===== config.mk =====
export PLATFORM = ihp-sg13g2
export DESIGN_NAME = wb_reg_file
export DESIGN_NICKNAME = d
export VERILOG_FILES = /design/src/rtl/wb_reg_file.sv
export SDC_FILE = /design/constraint.sdc
export NUM_CORES = 2
export LEC_CHECK = 0
export ABC_CLOCK_PERIOD_IN_PS = 1700
export BUFFER_PORTS_ARGS = -buffer_cell sg13g2_buf_2
export CAP_MARGIN = 20
export CELL_PAD_IN_SITES_DETAIL_PLACEMENT = 0
export CELL_PAD_IN_SITES_GLOBAL_PLACEMENT = 1
export CORE_UTILIZATION = 35
export CTS_CLUSTER_SIZE = 7
export DETAILED_ROUTE_END_ITERATION = 7
export GPL_ROUTABILITY_DRIVEN = 1
export PLACE_DENSITY = 0.55
export RECOVER_POWER = 50
export SYNTH_ARGS = -nofsm -noshare
export SYNTH_HDL_FRONTEND = slang
export SYNTH_SLANG_ARGS = --single-unit

===== constraint.sdc =====
create_clock -name clock -period 1.7 [get_ports clock]
set_input_delay 0.34 -clock clock [delete_from_list [all_inputs] [get_ports clock]]
set_output_delay 0.34 -clock clock [all_outputs]
set_load 0.02 [all_outputs]

===== src/rtl/wb_reg_file.sv =====
// Writeback-stage register file: selects the writeback value, commits it to the
// architectural registers and serves two bypassed decode read ports plus a debug port.
module wb_reg_file #(
    parameter int XLEN  = 32,
    parameter int NREGS = 32,
    parameter int AW    = $clog2(NREGS)
) (
    input  logic            clock,
    input  logic            reset,
    input  logic            WB_reg_write,
    input  logic            WB_mem_to_reg,
    input  logic [XLEN-1:0] read_data,
    input  logic [XLEN-1:0] ALU_result,
    input  logic [AW-1:0]   rd,
    input  logic [AW-1:0]   rs1,
    input  logic [AW-1:0]   rs2,
    input  logic [AW-1:0]   dbg_addr,
    output logic [XLEN-1:0] rs1_data,
    output logic [XLEN-1:0] rs2_data,
    output logic [XLEN-1:0] wb_data,
    output logic            wb_valid,
    output logic [XLEN-1:0] dbg_data
);

    logic [XLEN-1:0] r_regs [NREGS];

    logic [XLEN-1:0] w_wbData;
    logic            w_wbValid;
    logic            w_rs1Hit;
    logic            w_rs2Hit;

    assign w_wbData  = WB_mem_to_reg ? read_data : ALU_result;
    assign w_wbValid = WB_reg_write && (rd != '0) && !reset;

    assign w_rs1Hit = w_wbValid && (rs1 == rd);
    assign w_rs2Hit = w_wbValid && (rs2 == rd);

    // Reset takes priority over a write presented in the same cycle; x0 is never written.
    always_ff @(posedge clock) begin
        if (reset) begin
            for (int i = 0; i < NREGS; i++) begin
                r_regs[i] <= '0;
            end
        end else if (w_wbValid) begin
            r_regs[rd] <= w_wbData;
        end
    end

    // Write-first bypass so ID sees the value committing on this edge.
    always_comb begin
        rs1_data = '0;
        if (reset) begin
            rs1_data = '0;
        end else if (w_rs1Hit) begin
            rs1_data = w_wbData;
        end else if (rs1 != '0) begin
            rs1_data = r_regs[rs1];
        end
    end

    always_comb begin
        rs2_data = '0;
        if (reset) begin
            rs2_data = '0;
        end else if (w_rs2Hit) begin
            rs2_data = w_wbData;
        end else if (rs2 != '0) begin
            rs2_data = r_regs[rs2];
        end
    end

    // Debug port shows committed state only.
    always_comb begin
        dbg_data = '0;
        if (!reset && (dbg_addr != '0)) begin
            dbg_data = r_regs[dbg_addr];
        end
    end

    assign wb_data  = w_wbData;
    assign wb_valid = w_wbValid;

endmodule


===== ihp-sg13g2_excerpts/config.mk =====
# Excerpt of ihp-sg13g2/config.mk
# A value set with ?= is a default, which the design's own settings replace.
export DONT_USE_CELLS += \
sg13g2_lgcp_1 \
sg13g2_sighold \
sg13g2_slgcp_1 \
sg13g2_dfrbp_2
export CORE_MARGIN ?= 17.5
export PLACE_DENSITY ?= 0.65
export MIN_ROUTING_LAYER    ?= Metal2
export MAX_ROUTING_LAYER    ?= Metal5

===== ihp-sg13g2_excerpts/tech.lef =====
# Excerpt of ihp-sg13g2/lef/sg13g2_tech.lef
LAYER Metal2
  TYPE ROUTING ;
  DIRECTION VERTICAL ;
  PITCH 0.48 ;
  WIDTH 0.20 ;
END Metal2
LAYER Metal3
  TYPE ROUTING ;
  DIRECTION HORIZONTAL ;
  PITCH 0.42 ;
  WIDTH 0.20 ;
END Metal3
LAYER Metal4
  TYPE ROUTING ;
  DIRECTION VERTICAL ;
  PITCH 0.48 ;
  WIDTH 0.20 ;
END Metal4
LAYER Metal5
  TYPE ROUTING ;
  DIRECTION HORIZONTAL ;
  PITCH 0.42 ;
  WIDTH 0.20 ;
END Metal5
# Excerpt of ihp-sg13g2/lef/sg13g2_stdcell.lef
SITE CoreSite
  CLASS CORE ;
  SIZE 0.48 BY 3.78 ;
END CoreSite

===== ihp-sg13g2_excerpts/setRC.tcl =====
# Excerpt of ihp-sg13g2/setRC.tcl
# kohm/um and pF/um, for estimates until the routed wires are extracted.
set_layer_rc -layer Metal2 -resistance 2.53519E-03 -capacitance 1.69121E-04
set_layer_rc -layer Metal3 -resistance 1.54329E-03 -capacitance 1.82832E-04
set_layer_rc -layer Metal4 -resistance 6.31424E-04 -capacitance 1.66454E-04
set_layer_rc -layer Metal5 -resistance 6.84051E-04 -capacitance 8.57431E-05
set_wire_rc -signal -resistance 2.07259E-03 -capacitance 1.73072E-04
set_wire_rc -clock -resistance 2.48603E-03 -capacitance 1.44812E-04

===== ihp-sg13g2_excerpts/cells.lib =====
/* An excerpt, not the whole library; the values are those that the flow read. Cells: for some kinds
   of gate, the type with the most total area after synthesis. Some cells of the worst setup path
   after layout are included. Some of that path's arcs have their delay table, in full. Of an arc's
   conditions, only those that set its delay on the path are kept. Further tables are examples, with
   their first few index points only. Everything else is left out. */
/* ihp-sg13g2/lib/sg13g2_stdcell_typ_1p20V_25C.lib */
library (sg13g2_stdcell_typ_1p20V_25C) {
  delay_model : table_lookup;
  capacitive_load_unit (1,pf);
  leakage_power_unit : "1pW";
  time_unit : "1ns";
  voltage_unit : "1V";
  nom_temperature : 25;
  nom_voltage : 1.2;
  operating_conditions (sg13g2_stdcell_typ_1p20V_25C) {
    process : 1;
    temperature : 25;
    voltage : 1.2;
  }
  power_lut_template (POWER_7x7ds1) {
    variable_1 : input_transition_time;
    variable_2 : total_output_net_capacitance;
  }
  lu_table_template (TIMING_DELAY_7x7ds1) {
    variable_1 : input_net_transition;
    variable_2 : total_output_net_capacitance;
  }
  power_lut_template (passive_POWER_7x1ds1) {
    variable_1 : input_transition_time;
  }
  cell (sg13g2_buf_16) {
    area : 45.36;
    pin (X) {
      direction : "output";
      function : "A";
      timing () {
        related_pin : "A";
        timing_sense : positive_unate;
        timing_type : combinational;
        cell_fall (TIMING_DELAY_7x7ds1) {
          index_1 ("0.0186, 0.0966, 0.174, 0.3294, 0.6408, 1.263, 2.5074");
          index_2 ("0.001, 0.3744, 0.624, 1.0368, 1.728, 2.88, 4.8");
          values ( \
            "0.0631229, 0.12956, 0.165312, 0.223308, 0.320019, 0.480939, 0.749005", \
            "0.100157, 0.167888, 0.203552, 0.261638, 0.358405, 0.519348, 0.78702", \
            "0.124746, 0.194519, 0.230303, 0.288416, 0.385101, 0.546034, 0.813954", \
            "0.160312, 0.234926, 0.270804, 0.328902, 0.425571, 0.586231, 0.854067", \
            "0.208986, 0.292811, 0.329244, 0.386726, 0.482565, 0.643289, 0.910704", \
            "0.26891, 0.367907, 0.406347, 0.464199, 0.560185, 0.719694, 0.985989", \
            "0.346639, 0.465055, 0.50836, 0.569306, 0.66554, 0.826143, 1.0922" \
          );
        }
      }
    }
    pin (A) {
      direction : "input";
      capacitance : 0.0170499;
    }
  }
  cell (sg13g2_buf_8) {
    area : 23.5872;
    cell_leakage_power : 692.69;
    pin (X) {
      direction : "output";
      function : "A";
    }
    pin (A) {
      direction : "input";
      capacitance : 0.00856578;
    }
  }
  cell (sg13g2_dfrbpq_1) {
    area : 48.9888;
    cell_leakage_power : 510.516;
    pin (Q) {
      direction : "output";
      function : "IQ";
    }
    pin (CLK) {
      direction : "input";
      capacitance : 0.00276968;
      internal_power () {
        rise_power (passive_POWER_7x1ds1) {
          index_1 ("0.0186, 0.0966");
          values ( \
            "0.0110468, 0.0106605" \
          );
        }
      }
    }
    pin (D) {
      direction : "input";
      capacitance : 0.00141962;
    }
    pin (RESET_B) {
      direction : "input";
      capacitance : 0.00508666;
    }
    ff (IQ,IQN) {
      clear : "RESET_B'";
      clocked_on : "CLK";
      next_state : "D";
    }
  }
  cell (sg13g2_mux4_1) {
    area : 38.1024;
    cell_leakage_power : 464.975;
    pin (X) {
      direction : "output";
      function : "(A0*(!S0*!S1))+(A1*(S0*!S1))+(A2*(!S0*S1))+(A3*(S0*S1))";
      internal_power () {
        related_pin : "S1";
        rise_power (POWER_7x7ds1) {
          index_1 ("0.0186, 0.0966");
          index_2 ("0.001, 0.0234, 0.039");
          values ( \
            "0.00743647, 0.00773567, 0.00778137", \
            "0.00772987, 0.00809227, 0.00811607" \
          );
        }
      }
    }
    pin (A0) {
      direction : "input";
      capacitance : 0.0027824;
    }
    pin (A1) {
      direction : "input";
      capacitance : 0.00275974;
    }
    pin (A2) {
      direction : "input";
      capacitance : 0.00278105;
    }
    pin (A3) {
      direction : "input";
      capacitance : 0.00284281;
    }
    pin (S0) {
      direction : "input";
      capacitance : 0.00824878;
    }
    pin (S1) {
      direction : "input";
      capacitance : 0.00501805;
    }
  }
  cell (sg13g2_nand3_1) {
    area : 9.072;
    cell_leakage_power : 87.1848;
    pin (Y) {
      direction : "output";
      function : "!(A*B*C)";
    }
    pin (A) {
      direction : "input";
      capacitance : 0.00287977;
    }
    pin (B) {
      direction : "input";
      capacitance : 0.00300949;
    }
    pin (C) {
      direction : "input";
      capacitance : 0.00297917;
    }
  }
  cell (sg13g2_nor3_2) {
    area : 16.3296;
    pin (Y) {
      direction : "output";
      function : "!(A+B+C)";
      timing () {
        related_pin : "B";
        timing_sense : negative_unate;
        timing_type : combinational;
        cell_fall (TIMING_DELAY_7x7ds1) {
          index_1 ("0.0186, 0.0966, 0.174, 0.3294, 0.6408, 1.263, 2.5074");
          index_2 ("0.001, 0.0468, 0.078, 0.1296, 0.216, 0.36, 0.6");
          values ( \
            "0.0259962, 0.0790378, 0.113762, 0.17102, 0.266748, 0.426286, 0.691721", \
            "0.0530125, 0.125909, 0.163097, 0.221231, 0.31699, 0.476251, 0.741871", \
            "0.0680966, 0.161696, 0.204908, 0.267986, 0.366034, 0.525532, 0.790942", \
            "0.0881933, 0.215769, 0.270692, 0.346734, 0.456017, 0.622074, 0.888127", \
            "0.114491, 0.29494, 0.369911, 0.469664, 0.605966, 0.797728, 1.08146", \
            "0.145572, 0.404709, 0.511301, 0.648765, 0.833928, 1.07817, 1.41653", \
            "0.178473, 0.542892, 0.699736, 0.90064, 1.15677, 1.49532, 1.93762" \
          );
        }
      }
    }
    pin (A) {
      direction : "input";
      capacitance : 0.00575969;
    }
    pin (B) {
      direction : "input";
      capacitance : 0.0057518;
    }
    pin (C) {
      direction : "input";
      capacitance : 0.00557185;
    }
  }
  cell (sg13g2_o21ai_1) {
    area : 9.072;
    cell_leakage_power : 126.64;
    pin (Y) {
      direction : "output";
      function : "!((A1+A2)*B1)";
    }
    pin (A1) {
      direction : "input";
      capacitance : 0.00337155;
    }
    pin (A2) {
      direction : "input";
      capacitance : 0.0033406;
    }
    pin (B1) {
      direction : "input";
      capacitance : 0.00320963;
    }
  }
  cell (sg13g2_xnor2_1) {
    area : 14.5152;
    pin (Y) {
      direction : "output";
      function : "!(A^B)";
      timing () {
        related_pin : "B";
        timing_sense : positive_unate;
        timing_type : combinational;
        when : "A";
        cell_fall (TIMING_DELAY_7x7ds1) {
          index_1 ("0.0186, 0.0966, 0.174, 0.3294, 0.6408, 1.263, 2.5074");
          index_2 ("0.001, 0.0234, 0.039, 0.0648, 0.108, 0.18, 0.3");
          values ( \
            "0.0719399, 0.16319, 0.226812, 0.332832, 0.510714, 0.807499, 1.30246", \
            "0.103958, 0.197621, 0.261463, 0.36738, 0.544958, 0.841922, 1.3369", \
            "0.124748, 0.219568, 0.283388, 0.389361, 0.566959, 0.863857, 1.35867", \
            "0.154555, 0.252014, 0.315671, 0.421833, 0.598694, 0.895938, 1.39053", \
            "0.19492, 0.296388, 0.360298, 0.466335, 0.643191, 0.939194, 1.43381", \
            "0.244924, 0.354675, 0.419307, 0.524735, 0.701758, 0.997893, 1.49123", \
            "0.304219, 0.432399, 0.497355, 0.60497, 0.782212, 1.07803, 1.5721" \
          );
        }
      }
    }
    pin (A) {
      direction : "input";
      capacitance : 0.00562179;
    }
    pin (B) {
      direction : "input";
      capacitance : 0.00508831;
    }
  }
}

# ---- Word level (Yosys, flattened, before mapping)
# Memory sizes are Yosys's and may differ from the RTL's.
# Cells that the tools add are included.
dict set report totals {
  wordCells 30
  reg_bits 0
  ramBits 1024
  in_bits 88
  output_inout_bits 129
  mem_count 1
}
# name words width rd rd_clocked_by_memory_dff write_ports line_no
set mem_list {}
lappend mem_list {r_regs 32 32 3 0 32 25} ;# logic [XLEN-1:0] r_regs [NREGS];
dict set report op_classes {
  n_mux 16
  reduce_logical 11
  eq_ne 2
}
# operator count
set ops {}
lappend ops {{2-to-1 mux 32 bit} 9}
lappend ops {{OR reduction 32 bit} 1}
lappend ops {{nonzero test 5 bit} 4}
lappend ops {{equality test 5 bit} 2}
lappend ops {{2-to-1 mux 1 bit} 6}
lappend ops {{logical AND 1 bit} 5}
lappend ops {{2-to-1 mux 5 bit} 1}
lappend ops {{zero test 1 bit} 1}

# ---- Depth between registers and ports, before layout
dict set report logic_depth {
  word_depth 8
  mapped_depth 11
  mapped_depth_nobuf 6
}

# ---- Worst setup path after synthesis
# OpenSTA, ideal clock, no wires.
dict set report synth_timing {
  kind {input port to output port}
  start {input port rs2[2]}
  end {output port rs2_data[15]}
  setup_slack_ns 0.017
  arrival_time_ns 1.343
  stages 7
  required_ns 1.360
  n_path_buf 3
  cell_sequence {buf_8 buf_8 buf_4 mux4_1 mux4_1 mux2_1 a21o_1}
}
dict set report synth_between {
  elab_chain_cells 4
  word_cells_on_any_way 7
  cone_classes {1 x eq/ne; 3 x mux; 2 x reduce/logical; 1 x memory}
}
# item line_no
set synth_rtl {}
lappend synth_rtl {{start: declaration} 16} ;# input logic [AW-1:0] rs2,
lappend synth_rtl {{memory (32 x 32 bit) (tied with other cells)} n/a}
lappend synth_rtl {{2-to-1 mux 32 bit or logical AND 1 bit (tied branches)} {67, 36}}
lappend synth_rtl {{2-to-1 mux 32 bit *} 65} ;# end else if (w_rs2Hit) begin
lappend synth_rtl {{2-to-1 mux 32 bit *} 63} ;# if (reset) begin
lappend synth_rtl {{end: declaration} 19} ;# output logic [XLEN-1:0] rs2_data,
# Mark *: on every way between the ends. The rest lies on a longest branch, timed or not.

# ---- Final worst setup path
dict set report layout_timing {
  start {input port rs1[2]}
  end {output port rs1_data[20]}
}
dict set report layout_between {
  elab_chain_cells 4
  word_cells_on_any_way 7
  cone_classes {1 x eq/ne; 3 x mux; 2 x reduce/logical; 1 x memory}
}
# item line_no
set layout_rtl {}
lappend layout_rtl {{start: declaration} 15} ;# input logic [AW-1:0] rs1,
lappend layout_rtl {{memory (32 x 32 bit) (tied with other cells)} n/a}
lappend layout_rtl {{2-to-1 mux 32 bit or logical AND 1 bit (tied branches)} {56, 35}}
lappend layout_rtl {{2-to-1 mux 32 bit *} 54} ;# end else if (w_rs1Hit) begin
lappend layout_rtl {{2-to-1 mux 32 bit *} 52} ;# if (reset) begin
lappend layout_rtl {{end: declaration} 18} ;# output logic [XLEN-1:0] rs1_data,
# Marks and branches as above.

# ---- Use of the excerpt's cells after synthesis
# cell_type count area_um2
set synth_cell_usage {}
lappend synth_cell_usage {dfrbpq_1 992 48596.9}
lappend synth_cell_usage {mux4_1 669 25490.5}
lappend synth_cell_usage {o21ai_1 1148 10414.7}
lappend synth_cell_usage {nand3_1 1063 9643.5}
lappend synth_cell_usage {buf_8 194 4575.9}
lappend synth_cell_usage {buf_16 23 1043.3}
lappend synth_cell_usage {xnor2_1 6 87.1}
lappend synth_cell_usage {nor3_2 5 81.6}
lappend synth_cell_usage {{other types (32)} 1901 20935.5}
lappend synth_cell_usage {{all cells} 6001 120869.0}

# ---- Worst setup path after layout, arc by arc
# Extracted parasitics: loads include the wires, and delays are computed at the effective capacitance, not at the whole load.
dict set report layout_launch {
  kind {input port to output port}
  port_arrival_ns 0.3400
}
# cell_type arc edge_in_out input_wire_delay_ns input_transition_ns fanout load_pF arc_delay_ns
set layout_path_arcs {}
lappend layout_path_arcs {buf_16 A->X fall->fall 0.0011 0.0022 3 0.0971 0.0703}
lappend layout_path_arcs {buf_16 A->X fall->fall 0.0039 0.0335 1 0.0192 0.0734}
lappend layout_path_arcs {buf_16 A->X fall->fall 0.0004 0.0201 2 0.0366 0.0701}
lappend layout_path_arcs {xnor2_1 B->Y fall->fall 0.0006 0.0226 1 0.0066 0.0963}
lappend layout_path_arcs {nand3_1 B->Y fall->rise 0.0001 0.0580 1 0.0090 0.0689}
lappend layout_path_arcs {nor3_2 B->Y rise->fall 0.0001 0.0588 3 0.0155 0.0599}
lappend layout_path_arcs {a221oi_1 B1->Y fall->rise 0.0002 0.0494 2 0.0118 0.2028}
lappend layout_path_arcs {buf_4 A->X rise->rise 0.0002 0.2072 3 0.0672 0.2069}
lappend layout_path_arcs {buf_16 A->X rise->rise 0.0035 0.0871 8 0.0841 0.1046}
lappend layout_path_arcs {buf_8 A->X rise->rise 0.0034 0.0365 2 0.0119 0.0688}
lappend layout_path_arcs {nand3_1 C->Y rise->fall 0.0002 0.0203 1 0.0212 0.1796}
lappend layout_path_arcs {o21ai_1 B1->Y fall->rise 0.0006 0.1936 1 0.0582 0.3149}
lappend layout_path_arcs {buf_8 A->X rise->rise 0.0044 0.5881 1 0.0207 0.2039}
lappend layout_path_arcs {buf_16 A->X rise->rise 0.0003 0.0480 1 0.0266 0.0752}
dict set report layout_capture {
  arrival_time_ns 2.1549
  required_ns 1.3600
  setup_slack_ns -0.7949
}

==> metrics.yaml <==
cp_max_fo: 8
die_h_microns: 623
drcViolationCount: 0
power.net_switching_uw: 12700
core_area_sq_mm: 0.344
p_leak_uw: 12.7
switching_share: 0.191
drt_iter0_drc: 4826
final_common_cell: "o21ai_1"
worst_slack_ns: -0.795
synth_cell_types: 40
finClkSkew_ns: 0
io_pins: 217
path_depth: 14
worstHoldStart: "read_data[29]"
cpMaxStageDelayCell: "o21ai_1"
wl_metal4_microns: 23600
critical_path_class: "in2out"
path_common_cell: "buf_16"
dr_wl_metal3_microns: 193000
place_inst: 8315
place_area_sq_mm: 0.143
cts.hold.buffers_added: 0
syn_area_per_cell_sq_um: 20.1
fin_hold_ws_ns: 0.273
initial_core_util: 0.351
nFillCells: 19655
cap_violations: 0
ant_nets: 0
first_global_vias: 60224
multi_input_area_sq_mm: 0.0603
clkSlewWorstSetupHoldPaths_ns: 0.02
viasPerCell: 6.99
worst_pin_slew_ns: 0.833
pwr-share-seq: 0.481
hold_path.class: "in2reg"
final_util: 0.470
finalSetupViolations: 628
combPwrFrac: 0.125
cp.arrival_ns: 2.15
power.density_mw_per_mm2: 412
largest-register: "r_regs"
period_share: 1.47
reg_top3: "r_regs (992)"
synthCells: 6001
antenna_found_initial: 8
nNetsFinal: 8841
drv_slew: 0
place_hpwl_microns: 336000
tap_cells: 0
clk_path_buf_depth: 4
syn_to_final_growth_pct: 33.7
end_kind: "output pin"
wl_per_cell_microns: 48.5
drive_gt1_frac: 0.222
layout_common_cells: "1,148 x o21ai_1, 1,063 x nand3_1, 1,022 x buf_1, 992 x tiehi, 776 x dfrbpq_1"
min_period_ns: 2.49
worstSetupStartpoint: "rs1[2]"
drv_fanout: 2
ys_warn_count: 1
grt_pass1_wl_microns: 577000
violations: "fanout limit, setup timing"
clk_latency_ns: 0.44
vias: 61303
dr.max_layer_used: "Metal5"
critPathBufInv: 8
wl_metal2_microns: 208000
wirelength_microns: 426000
clock-root-buffer: "buf_16"
cts_sinks: 992
intPower_uw: 53800
critPathTopFamily: "buffers and inverters"
critPathMaxStageDelay_ns: 0.31
chipWidth_microns: 623
r2r-start: "r_regs[19][16]"
detail_route.first_pass.iterations: 7
min_path_cells: 4
rsz0062_at_grt: "true"
clockPowerShare: 0.394
slew_headroom: 0.668
seq_area_frac_synth: 0.402
cts_buffers: 191
max_freq_ghz: 0.401
regArea_sq_mm: 0.0490
outcome: "finished with violations"
ff2ff_path_depth: 4
rows: 155
cts_tree: "done"
syn_area_sq_mm: 0.121
setup.worst_path.start_class: "input port"
grt_max_degree: 17
htreeDepth: 5
crit_chain: "buf_16 -> buf_16 -> buf_16 -> xnor2_1 -> nand3_1 -> nor3_2 -> a221oi_1 -> buf_4 -> buf_16 -> buf_8 -> nand3_1 -> o21ai_1 -> buf_8 -> buf_16"
fp.dieArea_sq_mm: 0.388
io_buffers: 216
grt_usage: 0.137
stdcell_count: 8773
synth_seq_cells: 992
finish.instance_area_sq_mm: 0.162
gp_congestion: 0.519
hold_viol: 0
largest_reg_flops: 992
grt_overflow: 0
ir_drop_mv: 13.7
critPathRequiredTime_ns: 1.36
[metal layers]
layer,track usage,vias to the layer above
Metal2,0.317,30197
Metal4,0.0118,62
Metal3,0.226,2157
Metal1,-,28887
Metal5,0.000400,-
[tightest hold or removal path: cells and delay by family]
| family | cells | cell delay (ns) |
|---|---|---|
| AO/OA/AOI/OAI | 2 | 0.17 |
| buffers and inverters | 2 | 0.15 |
[logic make-up after synthesis]
kind of cell | after synthesis | synth area share
flops | 992 | 0.402
xor+xnor | 10 | 0.00120
mux | 934 | 0.251
simple gates | 1720 | 0.128
other cells | 1 | 0.0000600
compound gates | 1450 | 0.115
buf+inv | 894 | 0.104
[power by group through the flow]
stage / Clock, uW / Sequential, uW / Combinational (uW)
4_1_cts: 26200 / 32000 / 7970
6_report: 26200 / 32000 / 8320
3_3_place_gp: 0 / 32200 / 7190
2_1_floorplan: 0 / 32100 / 4310
5_1_grt: 27200 / 32000 / 8690
3_5_place_dp: 0 / 32200 / 7190
[cell type report]
type                       instances  share of cell area
antenna                            7            0.000236
clock buffer                     205              0.0575
clock inverter                     1           0.0000449
inverter                          76             0.00277
multi-input combinational       4114               0.373
sequential                       992               0.303
tie                              992              0.0446
timing repair buffer            2386               0.219
[final timing paths]
| check | to | slack (ns) |
|---|---|---|
| min reg2reg | r_regs[4][25] | 0.31 |
| max reg2reg | r_regs[19][16] | 1.05 |
| max | rs1_data[20] | -0.79 |
| min | r_regs[1][29] | 0.27 |
[cells in the mapped netlist]
| master | n | area, sq um |
|---|---|---|
| o21ai_1 | 1148 | 10400 |
| nand3_1 | 1063 | 9640 |
| dfrbpq_1 | 992 | 48600 |
| mux4_1 | 669 | 25500 |
| mux2_1 | 265 | 4810 |
| buf_4 | 243 | 3530 |
| nand2_1 | 214 | 1550 |
| buf_8 | 194 | 4580 |
| buf_2 | 186 | 1690 |
| buf_1 | 172 | 1250 |
| a21oi_1 | 121 | 1100 |
| nor2b_1 | 96 | 871 |
| a221oi_1 | 91 | 1320 |
| nand2b_1 | 91 | 826 |
| a22oi_1 | 71 | 770 |
| inv_1 | 70 | 381 |
| nor2_1 | 52 | 377 |
| nand4_1 | 51 | 555 |
| nor3_1 | 49 | 445 |
| and2_1 | 32 | 290 |
| or3_1 | 28 | 356 |
| buf_16 | 23 | 1040 |
| a21o_1 | 17 | 216 |
| nand2_2 | 11 | 120 |
| nand3b_1 | 9 | 114 |
| or2_1 | 8 | 72.6 |
| xnor2_1 | 6 | 87.1 |
| nor3_2 | 5 | 81.6 |
| xor2_1 | 4 | 58.1 |
| inv_2 | 3 | 21.8 |
| nor4_1 | 3 | 32.7 |
| a21oi_2 | 2 | 29.0 |
| inv_4 | 2 | 21.8 |
| nor2_2 | 2 | 21.8 |
| nor2b_2 | 2 | 25.4 |
| or4_1 | 2 | 29.0 |
| and3_1 | 1 | 12.7 |
| inv_8 | 1 | 18.1 |
| nor4_2 | 1 | 21.8 |
| tiehi | 1 | 7.26 |
[what timing repair did]
item	CTS	global route
endpoints found under the hold margin	0	0
endpoints found under the setup margin	99	104
setup buffers	198	135
pin swaps	177	179
resized for setup	764	371
[through the flow]
stage	setup TNS (ns)	total power (uW)	setup WS [ns]
2_1_floorplan	0	36500	0.0167
3_3_place_gp	-142.03	39400	-1.18
3_5_place_dp	-145.10	39400	-1.15
4_1_cts	-50.12	66200	-0.915
5_1_grt	-85.51	67900	-1.04
6_report	-85.33	66500	-0.795
No activity file was read; power rests on OpenSTA's default activity.
